--- config.mk ---
export PLATFORM = asap7
export DESIGN_NAME = floor_request_scheduler
export DESIGN_NICKNAME = d
export VERILOG_FILES = /design/src/rtl/floor_request_scheduler.sv
export SDC_FILE = /design/constraint.sdc
export NUM_CORES = 1
export LEC_CHECK = 0
export CAP_MARGIN = 30
export CORE_AREA = 0.8 0.8 9 9.2
export CORNER = BC
export DETAILED_ROUTE_END_ITERATION = 8
export DIE_AREA = 0 0 9.8 10
export DONT_BUFFER_PORTS = 1
export MAX_ROUTING_LAYER = M5
export PLACE_DENSITY = 0.76
export SLEW_MARGIN = 5
export SYNTH_ARGS = -nofsm -noshare
export SYNTH_HDL_FRONTEND = slang
export SYNTH_SLANG_ARGS = --single-unit
export TNS_END_PERCENT = 1
--- constraint.sdc ---
# times in ps, capacitances in fF
create_clock -name clk -period 280 [get_ports clk]
set_clock_uncertainty 10 [all_clocks]
set_input_delay 14 -clock clk [delete_from_list [all_inputs] [get_ports clk]]
set_output_delay 14 -clock clk [all_outputs]
set_load 5 [all_outputs]
--- src/rtl/floor_request_scheduler.sv ---
`timescale 1ns/1ps
`default_nettype none
// ============================================================================
// Module   : floor_request_scheduler
// Purpose  : Conditions raw floor-call buttons and latches them as pending
//            requests. Dispatches one target floor at a time to the car
//            controller, using SCAN ordering.
//
// Ports    : clk          - system clock; all state updates on the rising edge
//            rst_n        - asynchronous active-low reset
//            btn_in[7:0]  - raw call buttons, active-high, asynchronous;
//                           bit i = floor i+1
//            cur_floor    - one-hot current car floor from the car controller
//            arrived      - one-cycle pulse; the car completed its stop at target
//            target       - one-hot dispatched floor; 0 when idle
//            target_valid - target is meaningful and held stable
//            pending      - outstanding call requests
//            dir_up       - current scan direction (1 = up)
//
// Build option: FLOOR_DEBOUNCE_EN
//            defined   - each synchronized button passes through a counter
//                        debouncer of DEBOUNCE_CYCLES stable cycles.
//            undefined - the debouncers are removed, and the synchronizer
//                        output feeds the edge detector directly.
//
// Revision : 1.0 - initial release
// ============================================================================
module floor_request_scheduler #(
    parameter int DEBOUNCE_CYCLES = 16
) (
    input  logic       clk,
    input  logic       rst_n,
    input  logic [7:0] btn_in,
    input  logic [7:0] cur_floor,
    input  logic       arrived,
    output logic [7:0] target,
    output logic       target_valid,
    output logic [7:0] pending,
    output logic       dir_up
);

    typedef enum logic [0:0] {
        ST_IDLE = 1'b0,
        ST_BUSY = 1'b1
    } state_t;

    state_t     r_state;
    state_t     w_state_nxt;
    logic [7:0] r_sync1;
    logic [7:0] r_sync2;
    logic [7:0] w_level;
    logic [7:0] r_level_d;
    logic [7:0] w_rise;
    logic [7:0] r_pending;
    logic [7:0] w_pending_nxt;
    logic [7:0] r_target;
    logic [7:0] w_target_nxt;
    logic       r_dir_up;
    logic       w_dir_up_nxt;
    logic [7:0] w_clear;
    logic [2:0] w_cur_idx;
    logic [2:0] w_up_idx;
    logic [2:0] w_dn_idx;
    logic       w_up_found;
    logic       w_dn_found;

    // Out-of-range parameter values produce no logic here; this block exists
    // so the parameter is referenced in every build variant.
    if ((DEBOUNCE_CYCLES < 2) || (DEBOUNCE_CYCLES > 255)) begin : g_debounce_range_violation
    end

    // ------------------------------------------------------------------
    // Two-flop synchronizer for the asynchronous buttons
    // ------------------------------------------------------------------
    always_ff @(posedge clk or negedge rst_n) begin
        if (!rst_n) begin
            r_sync1 <= 8'h00;
            r_sync2 <= 8'h00;
        end else begin
            r_sync1 <= btn_in;
            r_sync2 <= r_sync1;
        end
    end

`ifdef FLOOR_DEBOUNCE_EN
    localparam logic [7:0] C_CNT_LAST = 8'(DEBOUNCE_CYCLES - 1);

    for (genvar gi = 0; gi < 8; gi++) begin : g_debounce
        logic       r_deb;
        logic [7:0] r_cnt;

        // The counter runs only while the synchronized level disagrees with
        // the accepted level. The level flips on the cycle that would make
        // the count equal DEBOUNCE_CYCLES.
        always_ff @(posedge clk or negedge rst_n) begin
            if (!rst_n) begin
                r_deb <= 1'b0;
                r_cnt <= 8'h00;
            end else if (r_sync2[gi] == r_deb) begin
                r_cnt <= 8'h00;
            end else if (r_cnt == C_CNT_LAST) begin
                r_deb <= r_sync2[gi];
                r_cnt <= 8'h00;
            end else begin
                r_cnt <= r_cnt + 8'h01;
            end
        end

        assign w_level[gi] = r_deb;
    end
`else
    assign w_level = r_sync2;
`endif

    // Only a press registers a call. A release is ignored.
    always_ff @(posedge clk or negedge rst_n) begin
        if (!rst_n) begin
            r_level_d <= 8'h00;
        end else begin
            r_level_d <= w_level;
        end
    end

    assign w_rise = w_level & ~r_level_d;

    // ------------------------------------------------------------------
    // Floor index helpers
    // ------------------------------------------------------------------
    // Lowest set bit wins. An all-zero cur_floor falls back to index 0.
    always_comb begin
        w_cur_idx = 3'd0;
        for (int i = 7; i >= 0; i--) begin
            if (cur_floor[i]) begin
                w_cur_idx = 3'(i);
            end
        end
    end

    // Nearest pending floor above (lowest index) and below (highest index)
    // the current floor.
    always_comb begin
        w_up_idx   = 3'd0;
        w_up_found = 1'b0;
        w_dn_idx   = 3'd0;
        w_dn_found = 1'b0;
        for (int i = 7; i >= 0; i--) begin
            if (r_pending[i] && (3'(i) > w_cur_idx)) begin
                w_up_idx   = 3'(i);
                w_up_found = 1'b1;
            end
        end
        for (int i = 0; i < 8; i++) begin
            if (r_pending[i] && (3'(i) < w_cur_idx)) begin
                w_dn_idx   = 3'(i);
                w_dn_found = 1'b1;
            end
        end
    end

    // ------------------------------------------------------------------
    // Dispatch FSM
    // ------------------------------------------------------------------
    always_ff @(posedge clk or negedge rst_n) begin
        if (!rst_n) begin
            r_state <= ST_IDLE;
        end else begin
            r_state <= w_state_nxt;
        end
    end

    always_comb begin
        w_state_nxt  = r_state;
        w_target_nxt = r_target;
        w_dir_up_nxt = r_dir_up;
        w_clear      = 8'h00;
        case (r_state)
            ST_IDLE: begin
                if (|r_pending) begin
                    w_state_nxt = ST_BUSY;
                    if (r_pending[w_cur_idx]) begin
                        w_target_nxt = 8'h01 << w_cur_idx;
                    end else if (r_dir_up && w_up_found) begin
                        w_target_nxt = 8'h01 << w_up_idx;
                    end else if (!r_dir_up && w_dn_found) begin
                        w_target_nxt = 8'h01 << w_dn_idx;
                    end else begin
                        // Nothing ahead: reverse. Because pending is nonzero
                        // and the current floor is not pending, a call must
                        // exist on the other side.
                        w_dir_up_nxt = ~r_dir_up;
                        w_target_nxt = r_dir_up ? (8'h01 << w_dn_idx)
                                                : (8'h01 << w_up_idx);
                    end
                end
            end
            ST_BUSY: begin
                if (arrived) begin
                    w_clear     = r_target;
                    w_state_nxt = ST_IDLE;
                end
            end
            default: begin
                w_state_nxt = ST_IDLE;
            end
        endcase
    end

    // If a new press lands in the same cycle that an arrival clears the bit,
    // the new press wins.
    assign w_pending_nxt = (r_pending & ~w_clear) | w_rise;

    always_ff @(posedge clk or negedge rst_n) begin
        if (!rst_n) begin
            r_pending <= 8'h00;
            r_target  <= 8'h00;
            r_dir_up  <= 1'b1;
        end else begin
            r_pending <= w_pending_nxt;
            r_target  <= w_target_nxt;
            r_dir_up  <= w_dir_up_nxt;
        end
    end

    assign target_valid = (r_state == ST_BUSY);
    assign target       = (r_state == ST_BUSY) ? r_target : 8'h00;
    assign pending      = r_pending;
    assign dir_up       = r_dir_up;

endmodule
`default_nettype wire
# Word level (Yosys, flattened, before mapping)
# Cells that the tools add are included.
dict set report word_totals {
  rom_bits 0
  elab_cells 102
  mem_count 0
  ram_bits 0
  latch_bits 0
  in_bits 19
  out_inout_bits 18
  register_bits 42
}
dict set report classes {
  n_mul 0
  mux 47
  order_cmp 15
  eq_ne 0
  div 0
  n_reduce_logical 20
  n_bitwise 10
  shifts 3
  add_sub_neg 0
}
# cell n
set op_table {}
lappend op_table {{$mux W3} 20}
lappend op_table {{$mux W8} 7}
lappend op_table {{$shl A1 B3 Y8 const A} 3}
lappend op_table {{$mux W1} 18}
lappend op_table {{$and A8 B8 Y8} 2}
lappend op_table {{$logic_and A1 B1 Y1} 16}
lappend op_table {{$not A8 Y8} 2}
lappend op_table {{$gt A3 B3 Y1 const A} 4}
lappend op_table {{$lt A3 B3 Y1 const A} 3}
lappend op_table {{$or A8 B8 Y8} 1}
lappend op_table {{$reduce_or A8 Y1} 1}
lappend op_table {{$gt A2 B3 Y1 const A} 2}
lappend op_table {{$lt A1 B3 Y1 const A} 2}
lappend op_table {{$lt A2 B3 Y1 const A} 2}
lappend op_table {{$not A1 Y1} 5}
lappend op_table {{$reduce_and A5 Y1} 1}
lappend op_table {{$lt A3 B4 Y1 const B} 1}
lappend op_table {{$bmux W1 S3} 1}
lappend op_table {{$gt A1 B3 Y1 const A} 1}
lappend op_table {{$pmux W1 S2} 1}
lappend op_table {{$reduce_and A2 Y1} 1}
lappend op_table {{$logic_not A1 Y1} 1}

# Depth between registers and ports, before layout
# Gate-level depths: netlist of the first run.
dict set report depth {
  ltp_word 22
  ltp_mapped 9
  ltp_nobuf 8
}

# Least setup slack after synthesis of the first run
# Ideal clock, no wire load.
dict set report synth_path {
  path_kind {register to register}
  start {register r_pending[2], in the netlist pending[2]}
  end {register r_target[2]}
  setup_time_ps 15.1
  arrival_ps 220.9
  required_time_ps 254.9
  stages_incl_launch_ff 9
  setup_slack_ps 33.9
  cell_sequence {DFFASRHQNx1 > BUFx2 > INVx1 > OA21x2 > AOI21x1 > AND4x2 > AOI211x1 > OR4x1 > AOI21x1}
}
dict set report synth_via {
  elab_chain_cells 11
}
# element line
set synth_rtl {}
lappend synth_rtl {{from (decl)} 54} ;# logic [7:0] r_pending;
lappend synth_rtl {{from (signal assigned)} 218} ;# r_pending <= w_pending_nxt;
lappend synth_rtl {{$logic_and A1 B1 Y1} 153} ;# if (r_pending[i] && (3'(i) < w_cur_idx)) begin
lappend synth_rtl {{$mux W3 (5 in a row)} 153}
lappend synth_rtl {{$shl A1 B3 Y8} {185, 191}}
lappend synth_rtl {{$mux W8} 191} ;# w_target_nxt = r_dir_up ? (8'h01 << w_dn_idx)
lappend synth_rtl {{$mux W8} 184} ;# end else if (!r_dir_up && w_dn_found) begin
lappend synth_rtl {{$mux W8} 182} ;# end else if (r_dir_up && w_up_found) begin
lappend synth_rtl {{$mux W8} 180} ;# if (r_pending[w_cur_idx]) begin
lappend synth_rtl {{to (signal assigned)} 219} ;# r_target <= w_target_nxt;
lappend synth_rtl {{to (decl)} 56} ;# logic [7:0] r_target;
# Several ways; a longest one is shown, not always the timed one. The select of a mux whose other input is x is not followed.
# A chain may end at the register's enable or synchronous reset.

# Worst setup path in the final report of the first run
# Same ends and word-level chain as after synthesis.

==> out/results.txt, run 1 <==
Most frequent cell after synthesis: DFFASRHQNx1
Area of the multi-input gates: 20.02 um^2
Site Rows: 31
Setup violators final: 0
DRC: 0
Ys flop type: DFFASRHQNx1
GR Overflow Total: 0
CP cell instances: INVx1 -> OA21x2 -> AOI21x1 -> AND4x2 -> AOI211x1 -> OR4x1 -> AOI21x1
Worst Path Arrival: 273 ps
CP Max Fanout: 8
WL M3: 455 um
Io pins: 37
Setup TNS: 0 ps
Post-Layout Inst Area: 46.58 um^2
Compound-Gate Fraction of Synth Area: 27.21%
DRT Pass-1 Iters: 4
Endpoint type of the worst setup path: flop
Antenna cell count: 0
Core ar.: 68.25 um^2
F_max: 3905 MHz
Final Cycle Share: 91.47%
Post-CTS resize count: 0
Warnings from Yosys: 1
CTS tree: done
Total Wirelength: 872 um
FFs w/ async S/R, synth: 100.0%
Max IR drop VDD: 4.709 mV
M4 routed WL: 99 um
Max_cap viols: 0
Largest net degree at the start of global routing: 39
Final ANT Viol Nets: 0
Mapped Cells: 275
Vias in the first global route: 2822
Place WS: 29.92 ps
Fin. Hold Viols: 0
Share of layout cells above drive strength 1: 36.17%
Most frequent CP cell: AOI21x1
Minimum period implied by the final worst setup slack: 256.1 ps
Crit path largest cell delay: 61 ps
Gr usage total: 14.80%
DRT M2 WL: 288 um
Simple-Gate Fraction of Synth Area: 24.68%
Clk sinks: 42
1st-iter DRT viols: 59
Die area: 98.00 um^2
DIE WIDTH: 9.800 um
H-tree levels: 2
Root Driver: BUFx2
Vias post-DR: 3064
Most frequent cells after synthesis: DFFASRHQNx1 (42), INVx1 (39), AO21x1 (26), NOR2x1 (19), OA21x2 (16)
Port buffer count: 0
Slew headroom: 58.97%
Yosys top cell by area: DFFASRHQNx1
Worst Slack Setup Final: 23.89 ps
Global-route wire length before repair: 1407 um
Placed Area: 42.17 um^2
Register area: 15.92 um^2
Die Y: 10 um
Post-detail-place hpwl: 641.9 um
Worst Tran Pin Value: 131.3 ps
Starting density of the core: 56.53%
Vias per inst: 6.995
Leakage power: 0.02367 uW
PD cells: 18790 nW/um^2
Clock Path Buffers: 2
CP required: 297 ps
Xor/xnor cell area share of the yosys netlist: 0%
Fillers: 365
Largest family of logic cells by synthesized area: compound AO/OA/AOI/OAI gates
Mapped Area: 38.58 um^2
CTS Buf Count: 5
Post-synthesis adder-cell area fraction: 0%
FF+latch count, synth: 42
Routability congestion estimate: 0.7595
RSZ-0062 raised after global routing: no
Hold Crit Class: in -> async
Worst path slowest cell: DFFASRHQNx1
DR WL/cell: 1.991 um
Clk pin slew, worst setup/hold paths: 32 ps
CP Class: reg -> reg
# nets final: 394
Crit start category: flop
Dominant cells by area after synthesis: DFFASRHQNx1 (41%), AO21x1 (5.9%), INVx1 (4.4%)
Area Overhead vs Synth: 20.75%
Total power: 875.5 uW
Avg Cell Area, Syn: 0.1403 um^2
Status: complete, no violations
Clock latency on the worst-skew pair: 41 ps
Netlist cell types: 44
Yosys top cell area share: 41.27%
Seq/Total Area, Yosys: 41.27%
Final-report max-slew violation count: 0
[critical path: cells and delay by family, from the launching register on]
family          cells  cell delay (ps)
buf+inv             1               23
flops               1               61
simple gates        2               67
compound gates      4               80
[logic make-up after synthesis]
family	after synthesis
AO/OA/AOI/OAI	88
buffers and inverters	47
flip-flops	42
other	1
AND/OR/NAND/NOR	97
[flip-flops by register name, indices dropped and copies added (netlist names)]
signal,flops
pending,8
dir_up,1
target_valid,1
r_target,8
r_sync1,8
r_level_d,8
r_sync2,8
[worst paths after layout]
check / slack (ps) / start / cells after the start / endpoint
setup / recovery: 24 / pending[2] / 7 / r_target[2]
max in group asynchronous: 203 / rst_n / 4 / r_level_d[6]
min in group clk: 4 / cur_floor[0] / 3 / r_target[0]
hold reg to reg: 19 / r_sync1[3] / 1 / r_sync2[3]
setup reg to reg: 24 / pending[2] / 7 / r_target[2]
hold / removal: 3 / rst_n / 3 / target_valid
[power by group]
| group | internal, uW | switching (uW) |
|---|---|---|
| sequential | 248 | 48.7 |
| clock | 56.3 | 78.0 |
| combinational | 190 | 255 |
| total | 494 | 381 |
[layout by cell type, fill, tap and decap left out, drive strengths merged]
cell type,n
TIEHI,42
BUF,67
AOI211,4
NOR3,2
OA33,1
AND4,11
AND5,1
AND2,15
OAI22,2
OR2,8
OAI21,2
AO22,3
NAND3,2
AO21,29
AO221,6
AOI22,2
OA211,7
NOR2,21
OR4,5
AND3,13
OR3,6
OA22,1
DFFASRHQN,42
INV,40
OA21,16
AO211,3
AOI221,2
NAND2,13
OA31,1
AO32,3
AOI21,6
[layout make-up]
class,instances,area share (%)
Timing Repair Buffer,60,9.703
Multi-Input combinational cell,185,42.97
Inverter,39,3.662
Clock buffer,7,1.440
Tie cell,42,3.944
Sequential cell,42,34.18
Clock inverter,1,0.2191
Tap cell,62,3.881
[stage by stage]
step | std cells | hold slack [ps] | utilization, %
floorplan | 316 | -21.79 | -
global placement | 380 | -15.78 | 61.78
detailed placement | 380 | -14.33 | 61.78
CTS | 438 | 1.666 | 68.25
global route | 438 | 2.226 | 68.25
finish | 438 | 2.568 | 68.25
[per-layer routing]
metal / part of all wire (%) / vias up / GRT usage [%]
M1: - / 1128 / -
M2: 33 / 1635 / 25.75
M3: 52 / 264 / 24.44
M4: 11 / 37 / 2.468
M5: 3.3 / 0 / 2.394
M6: 0 / 0 / -
M7: 0 / - / -
[timing repair]
action,4_1_cts,5_1_grt
endpoints found under the setup margin,0,0
endpoints found under the hold margin,60,0
setup buffers,0,0
hold buffers,50,0
Note: power is estimated with default switching activity, not from simulation.
==> run 2: changes to the inputs <==
--- a/config.mk
+++ b/config.mk
@@ -6,13 +6,13 @@
 export NUM_CORES = 1
 export LEC_CHECK = 0
 export CAP_MARGIN = 30
-export CORE_AREA = 0.8 0.8 9 9.2
+export CORE_AREA = 0.8 0.8 9.7 9.9
 export CORNER = BC
 export DETAILED_ROUTE_END_ITERATION = 8
-export DIE_AREA = 0 0 9.8 10
+export DIE_AREA = 0 0 10.5 10.7
 export DONT_BUFFER_PORTS = 1
 export MAX_ROUTING_LAYER = M5
-export PLACE_DENSITY = 0.76
+export PLACE_DENSITY = 0.67
 export SLEW_MARGIN = 5
 export SYNTH_ARGS = -nofsm -noshare
 export SYNTH_HDL_FRONTEND = slang
==> run 2 against run 1 <==
Compared with the run above:
- global-route usage down 2.1 points
- critical path depth did not move
- clock power barely moved
- via count decreased by 0.98%
- register-to-register slack better by 9 ps
- core utilization is 8.9 points lower
- combinational power is 2% higher
- hold slack gained 1.5 ps
- worst setup slack improved by 9.1 ps
- largest cell class unchanged
- highest routed layer unchanged
==> out/results.txt, run 2 (synthesis gave the netlist of run 1 again) <==
Clk sinks: 42
Port buffer count: 0
Hold Buf Count CTS: 51
Fillers: 419
Max IR drop VDD: 4.101 mV
Global-route wire length before repair: 1394 um
Slew headroom: 73.03%
Share of total power in the clock network: 15.0%
Final Util: 59.39%
CP Class: reg -> reg
DRT Pass-1 Iters: 4
Starting density of the core: 48.89%
Vias post-DR: 3034
CP Buf/Inv Count: 1
DIE WIDTH: 10.50 um
RSZ-0062 raised after global routing: no
CTS Buf Count: 5
Leakage power: 0.02378 uW
Max_cap viols: 0
Finished Layout Cells: 444
DRC: 0
Postcts setup bufs: 0
Cell Int Power: 496.9 uW
Most frequent cells in the layout: BUFx2 (57), DFFASRHQNx1 (42), TIEHIx1 (42)
Worst Path Arrival: 264 ps
Gr usage total: 12.74%
Site Rows: 33
CP Max Fanout: 7
Reg power frac: 33.5%
DR WL/cell: 1.946 um
CP delay by family, top: compound AO/OA/AOI/OAI gates
Io pins: 37
Vias in the first global route: 2811
Share of layout cells above drive strength 1: 36.51%
Final ANT Viol Nets: 0
1st-iter DRT viols: 72
Clock latency on the worst-skew pair: 40 ps
Fin. Hold Viols: 0
Root Driver: BUFx2
Die Y: 10.70 um
F_max: 4048 MHz
Routability congestion estimate: 0.7320
CP required: 297 ps
Total Wirelength: 864 um
Clock Path Buffers: 2
Crit start category: flop
Status: complete, no violations
Switching share of power: 43.30%
Setup violators final: 0
Comb power frac: 51.5%
Post-Layout Inst Area: 46.86 um^2
Most common cell after layout, fill and taps aside: BUFx2
Worst Tran Pin Value: 86.29 ps
# nets final: 396
Placed Area: 42.37 um^2
Post-CTS resize count: 0
Largest net degree at the start of global routing: 26
Die area: 112.4 um^2
Final-report max-slew violation count: 0
Worst path slowest cell: DFFASRHQNx1
DP Cell Count: 385
Final Cycle Share: 88.22%
Antenna cell count: 0
Minimum period implied by the final worst setup slack: 247.0 ps
H-tree levels: 2
CP cell instances: INVx1 -> OA21x2 -> AOI21x1 -> AND4x2 -> AOI211x1 -> OR4x1 -> AOI21x1
Endpoint type of the worst setup path: flop
GR Overflow Total: 0
Core ar.: 78.91 um^2
Post-detail-place hpwl: 644 um
CTS tree: done
Hold Crit Class: in -> reg
Crit path largest cell delay: 54 ps
Switching pwr: 379.6 uW
Setup TNS: 0 ps
Vias per inst: 6.833
Place WS: 30.43 ps
Clk pin slew, worst setup/hold paths: 30 ps
Worst Slack Setup Final: 32.98 ps
Most frequent CP cell: AOI21x1
PD cells: 18710 nW/um^2
Area Overhead vs Synth: 21.47%
==> run 2: path summary, 6_finish.rpt <==
path                       startpoint           end  slack (ps)  cells past startpoint
min in group asynchronous       rst_n    r_sync2[7]           6                      4
hold / removal                arrived  target_valid           4                      5
hold reg to reg            r_sync1[4]    r_sync2[4]          21                      1
max in group asynchronous       rst_n    pending[5]         190                      5
setup / recovery           pending[2]   r_target[2]          33                      7
setup reg to reg           pending[2]   r_target[2]          33                      7
==> run 2: area by class of cell <==
type | instances | area (um^2) | area share, %
multi-input cells | 185 | 20.02 | 42.72
flip-flops and latches | 42 | 15.92 | 33.98
repair buffers | 62 | 4.680 | 9.988
well taps | 66 | 1.925 | 4.107
tie cells | 42 | 1.837 | 3.920
inverters | 39 | 1.706 | 3.640
clock buffers | 7 | 0.6707 | 1.431
clock inverters | 1 | 0.1021 | 0.2178
==> run 2: metrics by stage <==
step           total power (uW)  hold slack [ps]
2_1_floorplan             655.2           -21.79
3_3_place_gp              722.4           -12.10
3_5_place_dp              722.6           -12.21
4_1_cts                   876.0            2.316
5_1_grt                   905.8            2.188
6_report                  876.6            4.044
==> run 2: layer usage <==
layer	vias up	wire length (um)	track usage, %
M5	0	23	2.284
M4	27	104	2.525
M7	-	0	-
M3	227	436	20.81
M2	1648	301	21.81
M1	1132	-	-
M6	0	0	-
==> run 2: tightest hold or removal path, cell delays in order <==
cell	delay (ps)
BUFx2	10
BUFx2	13
BUFx2	13
OAI21x1	6
BUFx2	13
==> run 2: power groups by stage <==
| stage | combinational (uW) | clock [uW] | sequential, uW |
|---|---|---|---|
| after floorplan | 369 | 0 | 286 |
| final | 451 | 131 | 294 |
| after global routing | 469 | 140 | 297 |
| after detailed placement | 423 | 0 | 300 |
| after CTS | 449 | 133 | 294 |
| after global placement | 423 | 0 | 300 |
==> run 3: changes to the inputs <==
--- a/config.mk
+++ b/config.mk
@@ -5,14 +5,14 @@
 export SDC_FILE = /design/constraint.sdc
 export NUM_CORES = 1
 export LEC_CHECK = 0
+export ABC_AREA = 1
 export CAP_MARGIN = 30
-export CORE_AREA = 0.8 0.8 9.7 9.9
+export CORE_AREA = 0.8 0.8 11 11.2
 export CORNER = BC
 export DETAILED_ROUTE_END_ITERATION = 8
-export DIE_AREA = 0 0 10.5 10.7
+export DIE_AREA = 0 0 11.8 12
 export DONT_BUFFER_PORTS = 1
 export MAX_ROUTING_LAYER = M5
-export PLACE_DENSITY = 0.67
 export SLEW_MARGIN = 5
 export SYNTH_ARGS = -nofsm -noshare
 export SYNTH_HDL_FRONTEND = slang
==> run 3 against run 2 <==
Compared with the run above:
- sequential share of layout area rose by 0.43 points
- synthesized area fell by 2.3%
- clock power fell by 14%
- critical path depth rose by 1
- sequential power fell by 12%
- total power fell by 15%
- flip-flop and latch count did not move
- synthesized cell count fell by 2.5%
- largest cell class unchanged
==> out/results.txt, run 3 <==
Worst Path Arrival: 274 ps
Seq/Total Area, Yosys: 42.26%
Root Driver: BUFx2
# nets final: 389
GR Overflow Total: 0
Share of total power in the clock network: 15.3%
Worst path slowest cell: DFFASRHQNx1
Postcts setup bufs: 0
PD cells: 16070 nW/um^2
Starting density of the core: 36.17%
CTS Buf Count: 5
FF+latch count, synth: 42
Setup TNS: 0 ps
Io pins: 37
Worst Tran Pin Value: 139.7 ps
Max_cap viols: 0
CTS tree: done
CP delay by family, top: simple AND/OR/NAND/NOR gates
Gr usage total: 8.859%
Die area: 141.6 um^2
Setup violators final: 0
Comb power frac: 50.0%
Clk sinks: 42
Cell Int Power: 399.7 uW
CP Max Fanout: 11
Final Cycle Share: 88.33%
Final ANT Viol Nets: 0
DIE WIDTH: 11.80 um
Crit start category: flop
Site Rows: 38
F_max: 4043 MHz
Most common cell after layout, fill and taps aside: BUFx2
Clock Path Buffers: 2
Leakage power: 0.02231 uW
Die Y: 12 um
Switching pwr: 343.7 uW
DRT Pass-1 Iters: 3
Placed Area: 42.02 um^2
Post-detail-place hpwl: 594.3 um
Avg Cell Area, Syn: 0.1406 um^2
FFs w/ async S/R, synth: 100.0%
Largest net degree at the start of global routing: 43
Port buffer count: 0
Hold Slack: 2.741 ps
WL M3: 379 um
Netlist cell types: 33
Final-report max-slew violation count: 0
Antenna cell count: 0
Share of layout cells above drive strength 1: 31.08%
Core ar.: 104.2 um^2
Minimum period implied by the final worst setup slack: 247.3 ps
Most frequent cell after synthesis: INVx1
1st-iter DRT viols: 31
Fin. Hold Viols: 0
Mapped Cells: 268
Reg power frac: 34.8%
DRC: 0
Max IR drop VDD: 5.348 mV
H-tree levels: 2
Crit path largest cell delay: 51 ps
CP cell instances: INVx2 -> OR4x1 -> OR5x1 -> AND2x2 -> NAND3x1 -> AOI21x1 -> NAND2x1 -> OAI21x1
RSZ-0062 raised after global routing: no
Vias in the first global route: 2494
Routability congestion estimate: 0.6158
Max Used Layer: M5
Post-Layout Inst Area: 46.28 um^2
Total Wirelength: 742 um
Status: complete, no violations
Ys flop type: DFFASRHQNx1
CP required: 306 ps
Clock latency on the worst-skew pair: 39 ps
Yosys top cell area share: 42.26%
Endpoint type of the worst setup path: flop
Most frequent cells after synthesis: INVx1 (48), DFFASRHQNx1 (42), NOR2x1 (28), OAI21x1 (26), NAND2x1 (23)
Yosys top cell by area: DFFASRHQNx1
DRT M2 WL: 286 um
Mapped Area: 37.68 um^2
Most frequent cells in the layout: BUFx2 (55), INVx1 (48), DFFASRHQNx1 (42), TIEHIx1 (42), NOR2x1 (28)
Dominant cells by area after synthesis: DFFASRHQNx1 (42%), OAI21x1 (8.0%), NOR2x1 (6.5%)
Global-route wire length before repair: 1239 um
CP Buf/Inv Count: 1
Area Overhead vs Synth: 22.83%
Slew headroom: 56.35%
Clk pin slew, worst setup/hold paths: 27 ps
DR WL/cell: 1.664 um
Vias per inst: 5.657
Switching share of power: 46.23%
CP Class: reg -> reg
M4 routed WL: 58 um
Warnings from Yosys: 1
Vias post-DR: 2523
Hold Crit Class: in -> reg
==> run 3: routing by layer <==
layer	track usage [%]	vias to the layer above
M1	-	1007
M2	15.21	1385
M3	14.09	110
M4	2.433	21
M5	1.452	0
M6	-	0
M7	-	-
==> run 3: kinds of logic after synthesis <==
group / count (synthesis) / synth area share, %
other: 1 / 0.1161
AOI/OAI and AO/OA: 71 / 22.64
DFF: 42 / 42.26
and+or+nand+nor: 94 / 27.09
buffers and inverters: 60 / 7.895
==> run 3: cell type report <==
type	instances	area, um^2
Clock inverter	1	0.07290
Inverter	57	2.697
Fill cell	544	57.88
Tie cell	42	1.837
Clock buffer	6	0.5395
Sequential cell	42	15.92
Timing Repair Buffer	57	4.257
Multi-Input combinational cell	165	18.74
Tap cell	76	2.216
==> run 3: worst register-to-register path, stage delays in order (launching register included) <==
cell	delay, ps
DFFASRHQNx1	51
INVx2	20
OR4x1	29
OR5x1	34
AND2x2	31
NAND3x1	36
AOI21x1	14
NAND2x1	11
OAI21x1	9
==> run 3: power groups by stage <==
stage	registers [uW]	logic, uW	clock network (uW)
after floorplan	262	311	0
after global placement	264	349	0
after detailed placement	264	351	0
after CTS	258	375	117
after global routing	261	390	124
final	258	372	113
==> run 3: path summary, 6_finish.rpt <==
path / from / to / slack, ps / cells past startpoint
hold reg to reg: r_sync1[1] / r_sync2[1] / 19 / 1
hold / removal: cur_floor[1] / r_target[2] / 3 / 5
setup reg to reg: pending[1] / r_target[6] / 33 / 8
min in group asynchronous: rst_n / r_level_d[2] / 7 / 3
setup / recovery: pending[1] / r_target[6] / 33 / 8
max in group asynchronous: rst_n / dir_up / 192 / 3
==> run 3: repair_timing <==
action                                  4_1_cts  5_1_grt
endpoints found under the setup margin        0        0
resized for setup                             0        0
hold buffers                                 50        0
hold endpoints to repair                     62        0
==> run 3: metrics by stage <==
step           utilization [%]  worst slack [ps]  std cells  power [uW]
2_1_floorplan                -             25.98        309       573.3
3_3_place_gp             40.34             37.70        389       613.3
3_5_place_dp             40.34             36.21        389       614.6
4_1_cts                  44.43             31.68        446       750.6
5_1_grt                  44.43             23.23        446       775.0
6_report                 44.43             32.67        446       743.4
